This design was run with modified .lib files in place of the original ASAP7 PDK's. Gate delays, capacitances and power were changed (see the excerpt below), so these are not the results of the original ASAP7. The PDK's .lef, .gds and wire RC files are unchanged.

[src/rtl/wb_regfile.sv]
// Writeback stage + 4-entry register file: selects the WB value, commits it, tracks WWD output, retired count and sticky halt.
// Read ports and WB bus are combinational with write-through bypass; committed state updates one edge later; no backpressure.
module wb_regfile #(
    parameter int WORD_SIZE = 16,
    parameter int NUM_REGS  = 4
) (
    input  logic                 clk,
    input  logic                 reset,
    input  logic                 valid_in,
    input  logic [WORD_SIZE-1:0] MemData_in,
    input  logic [WORD_SIZE-1:0] ALU_Result_in,
    input  logic [1:0]           rd_in,
    input  logic                 MemtoReg_in,
    input  logic                 RegWrite_in,
    input  logic                 is_wwd_in,
    input  logic                 is_done_in,
    input  logic [1:0]           rs1_addr,
    input  logic [1:0]           rs2_addr,
    output logic [WORD_SIZE-1:0] rs1_data,
    output logic [WORD_SIZE-1:0] rs2_data,
    output logic [WORD_SIZE-1:0] wb_data,
    output logic [1:0]           wb_rd,
    output logic                 wb_en,
    output logic [WORD_SIZE-1:0] output_port,
    output logic [WORD_SIZE-1:0] num_inst,
    output logic                 is_halted
);

    localparam logic [0:0] ST_RUN    = 1'b0;
    localparam logic [0:0] ST_HALTED = 1'b1;

    logic [0:0]           state_q, state_d;
    logic [WORD_SIZE-1:0] regs_q [NUM_REGS];
    logic [WORD_SIZE-1:0] regs_d [NUM_REGS];
    logic [WORD_SIZE-1:0] out_port_q, out_port_d;
    logic [WORD_SIZE-1:0] num_inst_q, num_inst_d;
    logic                 commit;

    assign is_halted = (state_q == ST_HALTED);
    assign commit    = valid_in & ~is_halted;

    assign wb_data = MemtoReg_in ? MemData_in : ALU_Result_in;
    assign wb_rd   = rd_in;
    assign wb_en   = commit & RegWrite_in;

    // Write-through so decode sees this cycle's writeback without a stall
    assign rs1_data = (wb_en && rs1_addr == rd_in) ? wb_data : regs_q[rs1_addr];
    assign rs2_data = (wb_en && rs2_addr == rd_in) ? wb_data : regs_q[rs2_addr];

    assign output_port = out_port_q;
    assign num_inst    = num_inst_q;

    always_comb begin
        state_d    = state_q;
        regs_d     = regs_q;
        out_port_d = out_port_q;
        num_inst_d = num_inst_q;
        if (commit) begin
            if (RegWrite_in) begin
                regs_d[rd_in] = wb_data;
            end
            if (is_wwd_in) begin
                out_port_d = ALU_Result_in;
            end
            num_inst_d = num_inst_q + {{(WORD_SIZE-1){1'b0}}, 1'b1};
            if (is_done_in) begin
                state_d = ST_HALTED;
            end
        end
    end

    always_ff @(posedge clk) begin
        if (reset) begin
            state_q    <= ST_RUN;
            out_port_q <= '0;
            num_inst_q <= '0;
            for (int i = 0; i < NUM_REGS; i++) begin
                regs_q[i] <= '0;
            end
        end else begin
            state_q    <= state_d;
            out_port_q <= out_port_d;
            num_inst_q <= num_inst_d;
            regs_q     <= regs_d;
        end
    end

endmodule

[config.mk]
export PLATFORM = asap7
export DESIGN_NAME = wb_regfile
export DESIGN_NICKNAME = d
export VERILOG_FILES = /design/src/rtl/wb_regfile.sv
export SDC_FILE = /design/constraint.sdc
export NUM_CORES = 1
export LEC_CHECK = 0
export BUFFER_PORTS_ARGS = -buffer_cell BUFx3_ASAP7_75t_R
export CAP_MARGIN = 20
export CELL_PAD_IN_SITES_DETAIL_PLACEMENT = 0
export CELL_PAD_IN_SITES_GLOBAL_PLACEMENT = 1
export CORE_ASPECT_RATIO = 0.7
export CORE_MARGIN = 0.5
export CORE_UTILIZATION = 40
export CORNER = WC
export DETAILED_ROUTE_END_ITERATION = 8
export PLACE_DENSITY = 0.76
export SYNTH_ARGS = -nofsm -noshare
export SYNTH_HDL_FRONTEND = slang
export SYNTH_SLANG_ARGS = --single-unit
export WC_NLDM_LIB_FILES = /design/modified/asap7sc7p5t_AO_RVT_SS_nldm_211120.lib /design/modified/asap7sc7p5t_INVBUF_RVT_SS_nldm_220122.lib /design/modified/asap7sc7p5t_OA_RVT_SS_nldm_211120.lib /design/modified/asap7sc7p5t_SIMPLE_RVT_SS_nldm_211120.lib /design/modified/asap7sc7p5t_SEQ_RVT_SS_nldm_220123.lib
[constraint.sdc]
# times in ps, capacitances in fF
create_clock -name clk -period 280 [get_ports clk]
set_clock_uncertainty 5 [all_clocks]
set_input_delay 28 -clock clk [delete_from_list [all_inputs] [get_ports clk]]
set_output_delay 28 -clock clk [all_outputs]
set_load 5 [all_outputs]
[asap7_excerpts/config.mk]
# From asap7/config.mk (excerpt)
# A value set with ?= is a default, which the design's own settings replace.
export DONT_USE_CELLS          = *x1p*_ASAP7* *xp*_ASAP7*
export DONT_USE_CELLS          += SDF* ICG*
export IO_PLACER_H             ?= M4
export IO_PLACER_V             ?= M5
export MIN_ROUTING_LAYER       ?= M2
export MIN_CLK_ROUTING_LAYER   ?= M4
export MAX_ROUTING_LAYER       ?= M7
[asap7_excerpts/tech.lef]
# From asap7/lef/asap7_tech_1x_201209.lef (excerpt)
LAYER M2
  TYPE ROUTING ;
  DIRECTION HORIZONTAL ;
  WIDTH 0.018 ;
  PITCH 0.045 0.036 ;
END M2
LAYER M3
  TYPE ROUTING ;
  DIRECTION VERTICAL ;
  PITCH 0.036 ;
  WIDTH 0.018 ;
END M3
LAYER M4
  TYPE ROUTING ;
  DIRECTION HORIZONTAL ;
  PITCH 0.048 ;
  WIDTH 0.024 ;
END M4
LAYER M5
  TYPE ROUTING ;
  DIRECTION VERTICAL ;
  PITCH 0.048 ;
  WIDTH 0.024 ;
END M5
LAYER M6
  TYPE ROUTING ;
  DIRECTION HORIZONTAL ;
  PITCH 0.064 ;
  WIDTH 0.032 ;
END M6
LAYER M7
  TYPE ROUTING ;
  DIRECTION VERTICAL ;
  PITCH 0.064 ;
  WIDTH 0.032 ;
  TYPE ROUTING ;
  DIRECTION VERTICAL ;
END M7
# From asap7/lef/asap7sc7p5t_28_R_1x_220121a.lef (excerpt)
SITE asap7sc7p5t
  CLASS CORE ;
  SIZE 0.054 BY 0.270 ;
END asap7sc7p5t
[asap7_excerpts/setRC.tcl]
# From asap7/setRC.tcl (excerpt)
# kohm/um and fF/um, for estimates until the routed wires are extracted.
set_layer_rc -layer M2 -resistance 4.62311E-02 -capacitance 1.84542E-01
set_layer_rc -layer M3 -resistance 3.63251E-02 -capacitance 1.53955E-01
set_layer_rc -layer M4 -resistance 2.03083E-02 -capacitance 1.89434E-01
set_layer_rc -layer M5 -resistance 1.93005E-02 -capacitance 1.71593E-01
set_layer_rc -layer M6 -resistance 1.18619E-02 -capacitance 1.76146E-01
set_layer_rc -layer M7 -resistance 1.25311E-02 -capacitance 1.47030E-01
set_wire_rc -signal -resistance 3.23151E-02 -capacitance 1.73323E-01
set_wire_rc -clock -resistance 5.13971E-02 -capacitance 1.44549E-01
[asap7_excerpts/modified/cells.lib]
/* modified .lib: these are not the original PDK's values */
/* Excerpt of the modified library that the flow read. It holds, for a selection of cell families,
   the type with the most total area after synthesis of run 1. Some cells of the worst setup path
   after layout of run 1 are included. Some of that path's arcs have their delay table, with only
   the index points near the path's slews and loads. Of an arc's conditions, only those that set its
   delay on the path are kept. The other tables are samples, cut to their first index points. All
   files have the units and conditions of the first. Everything else is left out. */
/* /design/modified/asap7sc7p5t_AO_RVT_SS_nldm_211120.lib (modified) */
library (asap7sc7p5t_AO_RVT_SS_nldm_211120) {
  delay_model : table_lookup;
  capacitive_load_unit (1,ff);
  leakage_power_unit : "1pW";
  time_unit : "1ps";
  voltage_unit : "1V";
  nom_voltage : 0.63;
  lu_table_template (delay_template_7x7_x1) {
    variable_1 : input_net_transition;
    variable_2 : total_output_net_capacitance;
  }
  cell (AO21x1_ASAP7_75t_R) {
    area : 0.08748;
    leakage_power () {
      value : 1818.95;
    }
    pin (Y) {
      direction : output;
      function : "(A1 * A2) + (B)";
      timing () {
        related_pin : "A1";
        timing_sense : positive_unate;
        timing_type : combinational;
        cell_rise (delay_template_7x7_x1) {
          index_1 ("5, 10, 20");
          index_2 ("0.72, 1.44, 2.88");
          values ( \
            "21.8321, 26.4778, 35.037", \
            "22.9493, 27.5977, 36.1557", \
            "25.1101, 29.7282, 38.289" \
          );
        }
      }
    }
    pin (A1) {
      direction : input;
      capacitance : 0.622552;
      rise_capacitance : 0.622552;
      fall_capacitance : 0.613543;
    }
    pin (A2) {
      direction : input;
      capacitance : 0.639185;
      rise_capacitance : 0.638897;
      fall_capacitance : 0.639185;
    }
    pin (B) {
      direction : input;
      capacitance : 0.640261;
      rise_capacitance : 0.635663;
      fall_capacitance : 0.640261;
    }
  }
}
/* /design/modified/asap7sc7p5t_INVBUF_RVT_SS_nldm_220122.lib (modified) */
library (asap7sc7p5t_INVBUF_RVT_SS_nldm_211120) {
  lu_table_template (delay_template_7x7_x1) {
    variable_1 : input_net_transition;
    variable_2 : total_output_net_capacitance;
  }
  cell (BUFx2_ASAP7_75t_R) {
    area : 0.0729;
    leakage_power () {
      value : 1263.55;
    }
    pin (Y) {
      direction : output;
      function : "A";
    }
    pin (A) {
      direction : input;
      capacitance : 0.47611;
      rise_capacitance : 0.47611;
      fall_capacitance : 0.475992;
    }
  }
  cell (BUFx6f_ASAP7_75t_R) {
    area : 0.1458;
    pin (Y) {
      direction : output;
      function : "A";
      timing () {
        related_pin : "A";
        timing_sense : positive_unate;
        timing_type : combinational;
        cell_fall (delay_template_7x7_x1) {
          index_1 ("10, 20, 40");
          index_2 ("2.88, 5.76, 11.52, 23.04, 46.08");
          values ( \
            "16.4613, 18.618, 22.2474, 28.7505, 41.1171", \
            "18.7253, 20.9251, 24.5948, 31.0916, 43.4729", \
            "23.1977, 25.4125, 29.0629, 35.5366, 47.9149" \
          );
        }
      }
    }
    pin (A) {
      direction : input;
      capacitance : 1.05209;
      rise_capacitance : 1.05209;
      fall_capacitance : 1.05094;
    }
  }
  cell (INVx1_ASAP7_75t_R) {
    area : 0.04374;
    leakage_power () {
      value : 869.804;
    }
    pin (Y) {
      direction : output;
      function : "!A";
      timing () {
        related_pin : "A";
        timing_sense : negative_unate;
        timing_type : combinational;
        cell_rise (delay_template_7x7_x1) {
          index_1 ("5, 10");
          index_2 ("0.72, 1.44");
          values ( \
            "10.3335, 15.2082", \
            "12.1737, 17.0821" \
          );
        }
      }
    }
    pin (A) {
      direction : input;
      capacitance : 0.549828;
      rise_capacitance : 0.549828;
      fall_capacitance : 0.549206;
    }
  }
}
/* /design/modified/asap7sc7p5t_OA_RVT_SS_nldm_211120.lib (modified) */
library (asap7sc7p5t_OA_RVT_SS_nldm_211120) {
  lu_table_template (delay_template_7x7_x1) {
    variable_1 : input_net_transition;
    variable_2 : total_output_net_capacitance;
  }
  power_lut_template (power_template_7x7_x1) {
    variable_1 : input_transition_time;
    variable_2 : total_output_net_capacitance;
  }
  cell (OA211x2_ASAP7_75t_R) {
    area : 0.11664;
    leakage_power () {
      value : 1728.43;
    }
    pin (Y) {
      direction : output;
      function : "(A1 * B * C) + (A2 * B * C)";
      internal_power () {
        related_pin : "C";
        when : "(!A1 * A2 * B)";
        rise_power (power_template_7x7_x1) {
          index_1 ("5, 10");
          index_2 ("1.44, 2.88");
          values ( \
            "0.116805, 0.119866", \
            "0.116256, 0.119326" \
          );
        }
      }
    }
    pin (A1) {
      direction : input;
      capacitance : 0.398216;
      rise_capacitance : 0.396048;
      fall_capacitance : 0.398216;
    }
    pin (A2) {
      direction : input;
      capacitance : 0.423635;
      rise_capacitance : 0.423635;
      fall_capacitance : 0.423239;
    }
    pin (B) {
      direction : input;
      capacitance : 0.321149;
      rise_capacitance : 0.321149;
      fall_capacitance : 0.316743;
    }
    pin (C) {
      direction : input;
      capacitance : 0.330137;
      rise_capacitance : 0.330137;
      fall_capacitance : 0.324077;
    }
  }
  cell (OA21x2_ASAP7_75t_R) {
    area : 0.10206;
    pin (Y) {
      direction : output;
      function : "(A1 * B) + (A2 * B)";
      timing () {
        related_pin : "B";
        timing_sense : positive_unate;
        timing_type : combinational;
        when : "(A1 * !A2)";
        cell_fall (delay_template_7x7_x1) {
          index_1 ("20, 40");
          index_2 ("1.44, 2.88, 5.76");
          values ( \
            "30.6842, 35.2201, 43.0395", \
            "37.6915, 42.2704, 50.1802" \
          );
        }
      }
    }
    pin (A1) {
      direction : input;
      capacitance : 0.451444;
      rise_capacitance : 0.447331;
      fall_capacitance : 0.451444;
    }
    pin (A2) {
      direction : input;
      capacitance : 0.477773;
      rise_capacitance : 0.477773;
      fall_capacitance : 0.477088;
    }
    pin (B) {
      direction : input;
      capacitance : 0.467815;
      rise_capacitance : 0.467815;
      fall_capacitance : 0.462481;
    }
  }
}
/* /design/modified/asap7sc7p5t_SIMPLE_RVT_SS_nldm_211120.lib (modified) */
library (asap7sc7p5t_SIMPLE_RVT_SS_nldm_211120) {
  lu_table_template (delay_template_7x7_x1) {
    variable_1 : input_net_transition;
    variable_2 : total_output_net_capacitance;
  }
  power_lut_template (power_template_7x7_x1) {
    variable_1 : input_transition_time;
    variable_2 : total_output_net_capacitance;
  }
  cell (AND2x2_ASAP7_75t_R) {
    area : 0.08748;
    leakage_power () {
      value : 2371.38;
    }
    pin (Y) {
      direction : output;
      function : "(A * B)";
      timing () {
        related_pin : "A";
        timing_sense : positive_unate;
        timing_type : combinational;
        cell_rise (delay_template_7x7_x1) {
          index_1 ("5, 10");
          index_2 ("1.44, 2.88");
          values ( \
            "20.3988, 24.4889", \
            "21.4267, 25.5149" \
          );
        }
      }
    }
    pin (A) {
      direction : input;
      capacitance : 0.599645;
      rise_capacitance : 0.599645;
      fall_capacitance : 0.585786;
    }
    pin (B) {
      direction : input;
      capacitance : 0.65712;
      rise_capacitance : 0.65645;
      fall_capacitance : 0.65712;
    }
  }
  cell (NAND2x1_ASAP7_75t_R) {
    area : 0.08748;
    leakage_power () {
      value : 968.905;
    }
    pin (Y) {
      direction : output;
      function : "(!A) + (!B)";
      internal_power () {
        related_pin : "B";
        rise_power (power_template_7x7_x1) {
          index_1 ("5, 10");
          index_2 ("0.72, 1.44");
          values ( \
            "0.167221, 0.172451", \
            "0.160353, 0.166902" \
          );
        }
      }
    }
    pin (A) {
      direction : input;
      capacitance : 0.989642;
      rise_capacitance : 0.989642;
      fall_capacitance : 0.954889;
    }
    pin (B) {
      direction : input;
      capacitance : 0.989155;
      rise_capacitance : 0.989057;
      fall_capacitance : 0.989155;
    }
  }
  cell (NAND3x2_ASAP7_75t_R) {
    area : 0.2916;
    pin (Y) {
      direction : output;
      function : "(!A) + (!B) + (!C)";
      timing () {
        related_pin : "B";
        timing_sense : negative_unate;
        timing_type : combinational;
        cell_rise (delay_template_7x7_x1) {
          index_1 ("40, 80");
          index_2 ("2.88, 5.76");
          values ( \
            "29.7566, 37.6319", \
            "40.193, 50.0739" \
          );
        }
      }
    }
    pin (A) {
      direction : input;
      capacitance : 2.63995;
      rise_capacitance : 2.63668;
      fall_capacitance : 2.63995;
    }
    pin (B) {
      direction : input;
      capacitance : 2.57792;
      rise_capacitance : 2.57792;
      fall_capacitance : 2.48487;
    }
    pin (C) {
      direction : input;
      capacitance : 2.36071;
      rise_capacitance : 2.36071;
      fall_capacitance : 2.25078;
    }
  }
  cell (NOR3x1_ASAP7_75t_R) {
    area : 0.16038;
    leakage_power () {
      value : 1248.61;
    }
    pin (Y) {
      direction : output;
      function : "(!A * !B * !C)";
      timing () {
        related_pin : "A";
        timing_sense : negative_unate;
        timing_type : combinational;
        cell_fall (delay_template_7x7_x1) {
          index_1 ("40, 80");
          index_2 ("0.72, 1.44");
          values ( \
            "14.0955, 17.2472", \
            "19.0961, 23.4105" \
          );
        }
      }
    }
    pin (A) {
      direction : input;
      capacitance : 1.15008;
      rise_capacitance : 1.15008;
      fall_capacitance : 1.14571;
    }
    pin (B) {
      direction : input;
      capacitance : 1.11484;
      rise_capacitance : 1.08141;
      fall_capacitance : 1.11484;
    }
    pin (C) {
      direction : input;
      capacitance : 1.07288;
      rise_capacitance : 1.0329;
      fall_capacitance : 1.07288;
    }
  }
  cell (OR3x1_ASAP7_75t_R) {
    area : 0.08748;
    leakage_power () {
      value : 1646.38;
    }
    pin (Y) {
      direction : output;
      function : "(A) + (B) + (C)";
      timing () {
        related_pin : "A";
        timing_sense : positive_unate;
        timing_type : combinational;
        cell_fall (delay_template_7x7_x1) {
          index_1 ("20, 40, 80");
          index_2 ("1.44, 2.88");
          values ( \
            "39.4889, 46.7953", \
            "43.9515, 51.2622", \
            "51.9541, 59.4303" \
          );
        }
      }
    }
    pin (A) {
      direction : input;
      capacitance : 0.488769;
      rise_capacitance : 0.488769;
      fall_capacitance : 0.488111;
    }
    pin (B) {
      direction : input;
      capacitance : 0.454704;
      rise_capacitance : 0.448835;
      fall_capacitance : 0.454704;
    }
    pin (C) {
      direction : input;
      capacitance : 0.455167;
      rise_capacitance : 0.447216;
      fall_capacitance : 0.455167;
    }
  }
  cell (XOR2x2_ASAP7_75t_R) {
    area : 0.16038;
    leakage_power () {
      value : 4641.06;
    }
    pin (Y) {
      direction : output;
      function : "(A * !B) + (!A * B)";
      timing () {
        related_pin : "A";
        timing_sense : positive_unate;
        timing_type : combinational;
        when : "!B";
        cell_rise (delay_template_7x7_x1) {
          index_1 ("5, 10");
          index_2 ("1.44, 2.88");
          values ( \
            "22.3537, 26.4854", \
            "23.3393, 27.4622" \
          );
        }
      }
    }
    pin (A) {
      direction : input;
      capacitance : 1.12685;
      rise_capacitance : 1.04206;
      fall_capacitance : 1.12685;
    }
    pin (B) {
      direction : input;
      capacitance : 1.19854;
      rise_capacitance : 1.19854;
      fall_capacitance : 1.18789;
    }
  }
}
/* /design/modified/asap7sc7p5t_SEQ_RVT_SS_nldm_220123.lib (modified) */
library (asap7sc7p5t_SEQ_RVT_SS_nldm_220123) {
  lu_table_template (delay_template_7x7) {
    variable_1 : input_net_transition;
    variable_2 : total_output_net_capacitance;
  }
  power_lut_template (passive_power_template_7x1) {
    variable_1 : input_transition_time;
  }
  cell (DFFHQNx1_ASAP7_75t_R) {
    area : 0.2916;
    leakage_power () {
      value : 2927.86;
    }
    pin (QN) {
      direction : output;
      function : "IQN";
      timing () {
        related_pin : "CLK";
        timing_sense : non_unate;
        timing_type : rising_edge;
        cell_fall (delay_template_7x7) {
          index_1 ("20, 40");
          index_2 ("2.88, 5.76, 11.52");
          values ( \
            "74.6931, 89.5541, 113.843", \
            "80.021, 94.8847, 119.217" \
          );
        }
      }
    }
    pin (CLK) {
      direction : input;
      capacitance : 0.482369;
      rise_capacitance : 0.482292;
      fall_capacitance : 0.482369;
      internal_power () {
        when : "(!D * !QN)";
        fall_power (passive_power_template_7x1) {
          index_1 ("5, 10");
          values ( \
            "0.419711, 0.417755" \
          );
        }
      }
    }
    pin (D) {
      direction : input;
      capacitance : 0.566704;
      rise_capacitance : 0.566704;
      fall_capacitance : 0.56015;
    }
    ff (IQN,IQNN) {
      clocked_on : "CLK";
      next_state : "!D";
    }
  }
}
# results with the modified .lib
**Word level (Yosys, flattened, before mapping)**

Index checks and enable logic that the tools add are counted.

- Mux-type cells: 12
- Add/subtract/negate cells: 1
- Reductions and logical operators: 6
- Magnitude comparators: 4
- Equality and inequality tests: 2
- Bitwise operators: 6

Operators with widths:

| cell | count |
|---|---|
| $mux 16 | 8 |
| $bmux 16 s2 | 2 |
| $bwmux 64 | 1 |
| $demux 16 s2 | 1 |
| $add 16x1->16 const B | 1 |
| $ge 3x3->1 const B | 3 |
| $not 2->3 | 3 |
| $reduce_and 2->1 | 3 |
| $eq 2x2->1 | 2 |
| $logic_and 1x1->1 | 3 |
| $lt 3x1->1 const B | 1 |
| $and 1x1->1 | 2 |
| $not 1->1 | 1 |

- Input port bits: 45
- Output and inout port bits: 84
- Word-level logic and storage cells: 38
- Register bits after elaboration: 97

**Longest topological paths before layout**

Gate-level depths: netlist of run 1.

- Depth in word-level cells: 6
- Depth in mapped cells: 8
- Mapped depth without buffers: 4

**Worst setup path before layout of run 1**

No wires, ideal clock.

- Kind: reg-to-reg
- Start point: register state_q (netlist: is_halted)
- End point: register regs_q[40] (netlist bit)
- Path slack: -9.6 ps
- Cell stages (with the launch flop): 8
- Arrival: 264.0 ps
- Setup time: 20.6 ps
- Clock period less this slack: 289.6 ps
- Buffers on the path: 3
- Data required time: 254.4 ps
- Cells stage by stage: DFFHQNx1 NAND3x2 OR3x1 BUFx3 BUFx6f NAND2x1 OA211x2 BUFx3

- Longest elaborated chain between the ends: 3

Ends and longest elaborated chain:

| element | RTL line | source |
|---|---|---|
| from (decl) | 32 | `logic [0:0] state_q, state_d;` |
| from (signal assigned) | 81 | `state_q <= state_d;` |
| $not 1->1 | 40 | `assign commit = valid_in & ~is_halted;` |
| $and 1x1->1 | 40 |  |
| $reduce_and 2->1 (no source line) | -- |  |
| to (signal assigned) | 84 | `regs_q <= regs_d;` |
| to (decl) | 33 | `logic [WORD_SIZE-1:0] regs_q [NUM_REGS];` |

No other way between the ends.
A chain may end at the register's enable or synchronous reset.

**Worst setup path in the final report of run 1**

- Start point: register state_q (netlist: is_halted)
- End point: output rs2_data[3]

- Longest elaborated chain between the ends: 5

Ends and longest elaborated chain:

| element | RTL line | source |
|---|---|---|
| $not 1->1 | 40 |  |
| $and 1x1->1 | 40 |  |
| $and 1x1->1 | 44 | `assign wb_en = commit & RegWrite_in;` |
| $logic_and 1x1->1 | 48 | `assign rs2_data = (wb_en && rs2_addr == rd_in) ? wb_data : regs_q[rs2_addr];` |
| $mux 16 | 48 |  |
| to (decl) | 20 | `output logic [WORD_SIZE-1:0] rs2_data,` |

No other way between the ends.

**Use of the excerpt's cells after synthesis of run 1**

Instances and area:

| cell type | count | total area (um^2) |
|---|---|---|
| DFFHQNx1 | 97 | 28.285 |
| OA211x2 | 144 | 16.796 |
| NAND2x1 | 130 | 11.372 |
| BUFx2 | 101 | 7.363 |
| OA21x2 | 39 | 3.980 |
| OR3x1 | 44 | 3.849 |
| INVx1 | 73 | 3.193 |
| AO21x1 | 35 | 3.062 |
| AND2x2 | 20 | 1.750 |
| BUFx6f | 8 | 1.166 |
| XOR2x2 | 4 | 0.642 |
| NOR3x1 | 3 | 0.481 |
| NAND3x2 | 1 | 0.292 |
| other types (18) | 94 | 10.031 |
| all cells | 793 | 92.262 |

**Worst setup path after layout of run 1, arc by arc**

Loads are pin plus wire capacitance. Wire resistance can move a delay away from a plain table lookup.

- Kind: reg-to-output
- Clock arrival at the launching flip-flop: 63.4 ps

Arc by arc:

| cell type | timing arc | edges | wire delay to the input (ps) | input slew (ps) | fanout | load (fF) | cell delay (ps) |
|---|---|---|---|---|---|---|---|
| DFFHQNx1 | CLK -> QN | rise -> fall | 0.0 | 33.4 | 2 | 3.20 | 79.8 |
| NAND3x2 | B -> Y | fall -> rise | 0.2 | 45.8 | 6 | 5.02 | 37.2 |
| NOR3x1 | A -> Y | rise -> fall | 0.5 | 46.0 | 1 | 1.07 | 16.4 |
| BUFx6f | A -> Y | fall -> fall | 0.0 | 15.4 | 16 | 12.94 | 22.7 |
| OR3x1 | A -> Y | fall -> fall | 1.3 | 21.2 | 1 | 1.56 | 40.2 |
| OA21x2 | B -> Y | fall -> fall | 0.3 | 22.3 | 1 | 1.73 | 32.3 |
| BUFx6f | A -> Y | fall -> fall | 0.3 | 20.3 | 1 | 5.30 | 20.3 |

- Arrival: 315.9 ps
- Data required time: 247.0 ps
- Path slack: -68.9 ps

# results with the modified .lib
==> results of run 1 <==
==> power groups by stage <==
stage                     combinational (mW)  clock (mW)  sequential, mW
after floorplan                        0.158           0           0.336
after global routing                   0.230       0.197           0.326
after CTS                              0.219       0.187           0.325
after detailed placement               0.206           0           0.336
after global placement                 0.205           0           0.336
final                                  0.222       0.184           0.326
==> synthesized netlist by cell type, drive strengths merged (2+ instances only) <==
master | instances | share of area
OA211 | 144 | 0.18
AO31 | 3 | 0.0076
OA21 | 39 | 0.043
AND4 | 3 | 0.0033
OA31 | 3 | 0.0071
OR2 | 4 | 0.0038
OR4 | 6 | 0.0066
AND3 | 11 | 0.011
AO21 | 35 | 0.033
NAND2 | 132 | 0.13
NOR3 | 3 | 0.0052
XNOR2 | 3 | 0.0052
OAI21 | 2 | 0.0025
OR3 | 44 | 0.042
XOR2 | 4 | 0.0070
NOR2 | 5 | 0.0047
DFFHQN | 97 | 0.31
AND2 | 20 | 0.019
INV | 76 | 0.037
BUF | 156 | 0.14
==> cell type report <==
| cell class | instances | area [um2] | share of cell area |
|---|---|---|---|
| Multi-Input combinational cell | 464 | 48.11 | 0.4475 |
| Sequential cell | 97 | 28.29 | 0.2630 |
| Timing Repair Buffer | 219 | 22.63 | 0.2104 |
| Inverter | 76 | 3.441 | 0.03200 |
| Tap cell | 92 | 2.683 | 0.02495 |
| Clock buffer | 12 | 1.560 | 0.01451 |
| Clock inverter | 4 | 0.8165 | 0.007593 |
==> worst max path at each step <==
stage | start | endpoint | slack (ps) | cells after the start
final | is_halted | rs2_data[3] | -69 | 6
after global routing | is_halted | rs2_data[3] | -80 | 6
after CTS | is_halted | rs1_data[15] | -68 | 6
after detailed placement | is_halted | regs_q[58] | -4 | 6
after global placement | is_halted | rs2_data[3] | -2 | 6
after floorplan | is_halted | regs_q[40] | -6 | 7
==> per-layer routing <==
layer | vias up | wire, um
M5 | 0 | 62
M4 | 84 | 279
M1 | 2756 | -
M6 | 0 | 0
M2 | 3914 | 1006
M3 | 552 | 1019
M7 | - | 0
==> flip-flops by register name, summed over array words and instances, names as in the netlist <==
name and count:
is_halted 1, num_inst 16, output_port 16, regs_q 64
==> kinds of logic after synthesis <==
family,after synthesis,share of synthesized area
buffers and inverters,232,0.1786
and+or+nand+nor,231,0.2271
xor gates and xnor gates,7,0.01217
DFF,97,0.3066
AOI/OAI and AO/OA,226,0.2756
==> layout by cell type, fill, tap and decap left out, drive strengths merged <==
cell type / synthesis / layout
AND4: 3 / 3
OA211: 144 / 144
XNOR2: 3 / 3
NOR2: 5 / 5
XOR2: 4 / 4
AND3: 11 / 11
DFFHQN: 97 / 97
OR3: 44 / 44
OR2: 4 / 4
NAND2: 132 / 132
AO31: 3 / 3
CKINVDC: 0 / 2
BUF: 156 / 231
AND2: 20 / 20
OA31: 3 / 3
NAND3: 1 / 1
AO21: 35 / 35
INV: 76 / 78
OAI21: 2 / 2
NOR3: 3 / 3
OA21: 39 / 39
AND5: 1 / 1
OR4: 6 / 6
OR5: 1 / 1
==> critical path, stage by stage, from the launching register on <==
cell and delay (ps):
DFFHQNx1 80, NAND3x2 37, NOR3x1 16, BUFx6f 23, OR3x1 40, OA21x2 32, BUFx6f 20
==> stage by stage <==
stage	cells	TNS [ps]	total power [mW]	area, um2	worst slack, ps
after floorplan	793	-205.7	0.4941	92.85	-6.371
after global placement	928	-13.97	0.5410	100.6	-2.372
after detailed placement	928	-24.95	0.5422	100.6	-4.476
after CTS	951	-2066	0.7309	105.9	-67.95
after global routing	964	-2587	0.7531	107.5	-79.54
final	964	-2120	0.7314	107.5	-68.86
==> repair_timing <==
item | 4_1_cts | 5_1_grt
gates resized for setup | 47 | 13
pin swaps | 14 | 12
setup buffers | 4 | 0
gates cloned | 3 | 3
endpoints found under the hold margin | 1 | 10
hold buffers | 1 | 10
endpoints found under the setup margin | 59 | 54
==> impl_metrics.csv, run 1 <==
group,metric,value,unit
status,status,"finished, violations left",
status,violations,"negative setup slack",
timing,hold_viol,0,
clocking,cts_inserted_buffers,9,
yosys,synth_nets,838,
yosys,yosysWarnings,1,
timing,worst_pin_slew,89.38,ps
route,vias_per_cell,7.579,
route,antenna_left,0,
hold_path,min_path_type,"in -> reg",
yosys,synth_seq_cells,97,
hold_path,min_to,"output_port[4]",
clocking,clk-insertion-delay-late,63,ps
cells_and_area,area_growth_syn_to_layout,16.55,%
pwr,clkPwrFrac,0.251,
cells_and_area,nFillCells,1137,
timing,hold_slack,4.204,ps
floorplan,num_io_pins,129,
floorplan,die_y,13.71,um
timing,period_share,1.246,
place,gp_congestion,0.6180,
timing,max_clock_freq,2866,MHz
clocking,cts-htree-levels,3,
pwr,p_seq_frac,0.445,
route,first_pass_iters,4,
critical_path,rrSetupSlack,-12,ps
floorplan,die_x,19.15,um
critical_path,timing.rr.end,"regs_q[58]",
yosys,synth_flop_cell,"DFFHQNx1",
timing,min_period,348.9,ps
clocking,cts.clk_slew.worst_paths,33,ps
grt,grtUsagem3,0.1839,
timing,slew_violations,0,
route,vias,7306,
pwr,swShare,0.3524,
grt,m2_usage,0.2784,
grt,grt_max_degree,68,
cells_and_area,final_layout_size_suffix_gt1_frac,0.5470,
yosys,netlist_instances,793,
clocking,cts_root_buf,"BUFx4",
run,cap_violations,0,
grt,grt.busiest_layer,"M2",
route,totalWireLength,2367,um
cells_and_area,fin_nets,912,
cells_and_area,final_util,0.4786,
critical_path,rr_worst_depth,6,
cells_and_area,num_antenna_cells,0,
pwr,power_switching,257.8,uW
yosys,avgSynthCellArea,0.1163,um2
clocking,cts_tree,"built",
critical_path,crit_fanout,16,
floorplan,start_util,0.4106,
grt,grt-ovfl-total,0,
place,dp_hpwl,1690,um
route,wl_per_cell,2.455,um
hold_path,worstHoldPathCells,2,
timing,rsz0062_at_grt,"true",
timing,relSlewSlack,0.7207,
clocking,clock-sinks,97,
place,port_buffers,128,
floorplan,die-area,262.5,um2
timing,setup_ws,-68.86,ps
route,remaining_drc_errors,0,
grt,grt_usage,0.1060,
grt,grtUsagem4,0.03447,
route,drtIter0Drc,179,
critical_path,timing.rr.start,"is_halted",
critical_path,crit_arrival,316,ps
floorplan,core,224.7,um2
critical_path,critPathLaunchType,"register",
grt,grt_pass1_wl,3477,um
floorplan,fp-row-count,46,
critical_path,cp-end-kind,"output pin",
grt,grt_pass1_vias,6400,
yosys,synth_area,92.26,um2
clocking,ctsLongestPathBuffers,2,
pwr,powerDensity,6802,nW/um2
hold_path,min-delay-start,"ALU_Result_in[4]",
yosys,ys_types,31,
pwr,combPwrFrac,0.303,
pwr,vdd_ir_drop_max,2.775,mV
pwr,p_leak,1327,nW
yosys,ys_seq_area_frac,0.3066,
timing,setup_viol,50,
yosys,synthArstFlopShare,0,
pwr,p_int,472.3,uW
critical_path,crit_type,"reg -> out",
critical_path,crit_required,247,ps
Note: power is estimated with default switching activity, not from simulation.
==> run 2: changes to the inputs <==
CTS_BUF_LIST = BUFx8_ASAP7_75t_R BUFx16f_ASAP7_75t_R   (was not set)
# results with the modified .lib
==> run 2 against run 1 <==
Net effect:
- the run still ends with negative setup slack unresolved
- cell count fell by 1.1%
- highest routed layer unchanged
- combinational power barely moved
- clock-buffer cell count decreased by 1
==> impl_metrics.csv, run 2 (synthesized netlist as in run 1, its figures left out) <==
group,metric,value,unit
clocking,clock-sinks,97,
critical_path,cp-end-kind,"output pin",
cells_and_area,max_flop_register,"regs_q",
clocking,clk-insertion-delay-late,51,ps
timing,slew_violations,0,
place,dp_hpwl,1690,um
hold_path,min_path_type,"in -> reg",
cells_and_area,fin_nets,901,
clocking,ctsLongestPathBuffers,2,
route,drtIter0Drc,223,
critical_path,crit_type,"reg -> out",
pwr,clkPwrFrac,0.287,
cells_and_area,final_common_cell,"BUFx3",
timing,worst_pin_slew,104.6,ps
floorplan,die_x,19.15,um
clocking,cts.clk_slew.worst_paths,21,ps
run,cap_violations,0,
pwr,swShare,0.3418,
timing,hold_viol,0,
clocking,ctsHoldBuffers,0,
critical_path,critPathLaunchType,"register",
floorplan,fp-row-count,46,
pwr,p_leak,1335,nW
critical_path,critPathBufInv,2,
pwr,vdd_ir_drop_max,2.383,mV
grt,grt_usage,0.1048,
floorplan,num_io_pins,129,
critical_path,path_cells,"NAND3x2, NOR3x1, BUFx6f, OR3x1, OA21x2, BUFx6f",
critical_path,slowest_stage,"DFFHQNx1",
cells_and_area,final_layout_size_suffix_gt1_frac,0.5412,
place,dp.cells,928,
timing,relSlewSlack,0.6730,
clocking,cts-htree-levels,3,
place,place_area,100.6,um2
pwr,powerDensity,7149,nW/um2
timing,setup_viol,50,
critical_path,path_common_cell,"BUFx6f",
timing,period_share,1.191,
cells_and_area,final_cell_mix,"BUFx3 (145), OA211x2 (144), NAND2x1 (120)",
floorplan,die-area,262.5,um2
critical_path,crit_arrival,300,ps
critical_path,crit_fanout,7,
route,totalWireLength,2353,um
timing,setup_ws,-53.36,ps
route,remaining_drc_errors,0,
place,gp_congestion,0.6180,
cells_and_area,stdcell_area,107.6,um2
floorplan,start_util,0.4106,
cells_and_area,area_growth_syn_to_layout,16.59,%
pwr,p_int,504.8,uW
grt,grt_pass1_vias,6333,
status,status,"finished, violations left",
status,violations,"negative setup slack",
cells_and_area,largest_reg_flops,64,
clocking,cts_inserted_buffers,9,
pwr,power_switching,262.9,uW
critical_path,crit_required,247,ps
timing,max_clock_freq,3000,MHz
route,vias_per_cell,7.666,
timing,min_period,333.4,ps
pwr,p_seq_frac,0.426,
place,port_buffers,128,
grt,grt_pass1_wl,3441,um
route,first_pass_iters,4,
clocking,cts_root_buf,"BUFx8",
critical_path,critical_path.max_stage_delay,76,ps
grt,grt_max_degree,68,
floorplan,core,224.7,um2
route,wl_per_cell,2.469,um
cells_and_area,num_antenna_cells,0,
cells_and_area,stdcell_count,953,
route,vias,7306,
critical_path,crit_family,"simple AND/OR/NAND/NOR gates",
route,antenna_left,0,
timing,rsz0062_at_grt,"true",
pwr,combPwrFrac,0.287,
floorplan,die_y,13.71,um
clocking,cts_tree,"built",
grt,grt-ovfl-total,0,
==> run 2: cell count changes in the layout (fill, tap and decap cells not counted), sizes merged <==
cell	delta
BUF	-12
INV	+1
==> run 2: per-stage QoR <==
step	util	hold WS, ps	TNS [ps]	power (mW)	setup WS [ps]
finish	0.4788	13.70	-1586	0.7690	-53.36
global route	0.4788	11.63	-1982	0.7891	-61.86
CTS	0.4722	12.06	-1532	0.7677	-52.14
detailed placement	0.4478	69.14	-24.95	0.5422	-4.476
global placement	0.4478	70.07	-13.97	0.5410	-2.372
floorplan	-	53.82	-205.7	0.4941	-6.371
==> run 2: routing by layer <==
| metal | vias to the layer above | wire length, um | track usage | part of all wire |
|---|---|---|---|---|
| M6 | 0 | 0 | 0 | 0 |
| M4 | 95 | 276 | 0.03132 | 0.12 |
| M2 | 3884 | 1005 | 0.2783 | 0.43 |
| M1 | 2734 | - | - | - |
| M5 | 0 | 70 | 0.02435 | 0.030 |
| M7 | - | 0 | 0 | 0 |
| M3 | 593 | 1001 | 0.1799 | 0.43 |
==> run 2: final timing paths <==
check	start	endpoint	slack [ps]	depth (start not counted)
worst max-delay path	is_halted	rs1_data[15]	-53	6
worst min-delay path	is_done_in	is_halted	14	3
worst max register to register	is_halted	regs_q[8]	-8	7
worst min register to register	num_inst[2]	num_inst[2]	80	3
==> run 2: cell type report <==
cell class,instances,area [um2]
clock buffers,11,2.216
clock inverters,5,0.8748
fillers,1141,117.1
inverters,76,3.441
multi-input cells,464,48.11
flip-flops and latches,97,28.29
well taps,92,2.683
repair buffers,208,21.96
==> run 2: repair_timing <==
item,CTS,global route
cloned,0,5
setup buffers,4,1
resized for setup,33,25
pin swaps,5,18
setup endpoints to repair,56,86
==> run 2: tightest hold or removal path, stage by stage <==
cell    delay, ps
BUFx3          14
AO21x1         24
AND2x2         20
==> run 2: power by group through the flow <==
| stage | clock network, mW | registers (mW) | logic, mW |
|---|---|---|---|
| floorplan | 0 | 0.336 | 0.158 |
| global placement | 0 | 0.336 | 0.205 |
| detailed placement | 0 | 0.336 | 0.206 |
| CTS | 0.222 | 0.328 | 0.218 |
| global route | 0.232 | 0.328 | 0.229 |
| finish | 0.221 | 0.328 | 0.220 |
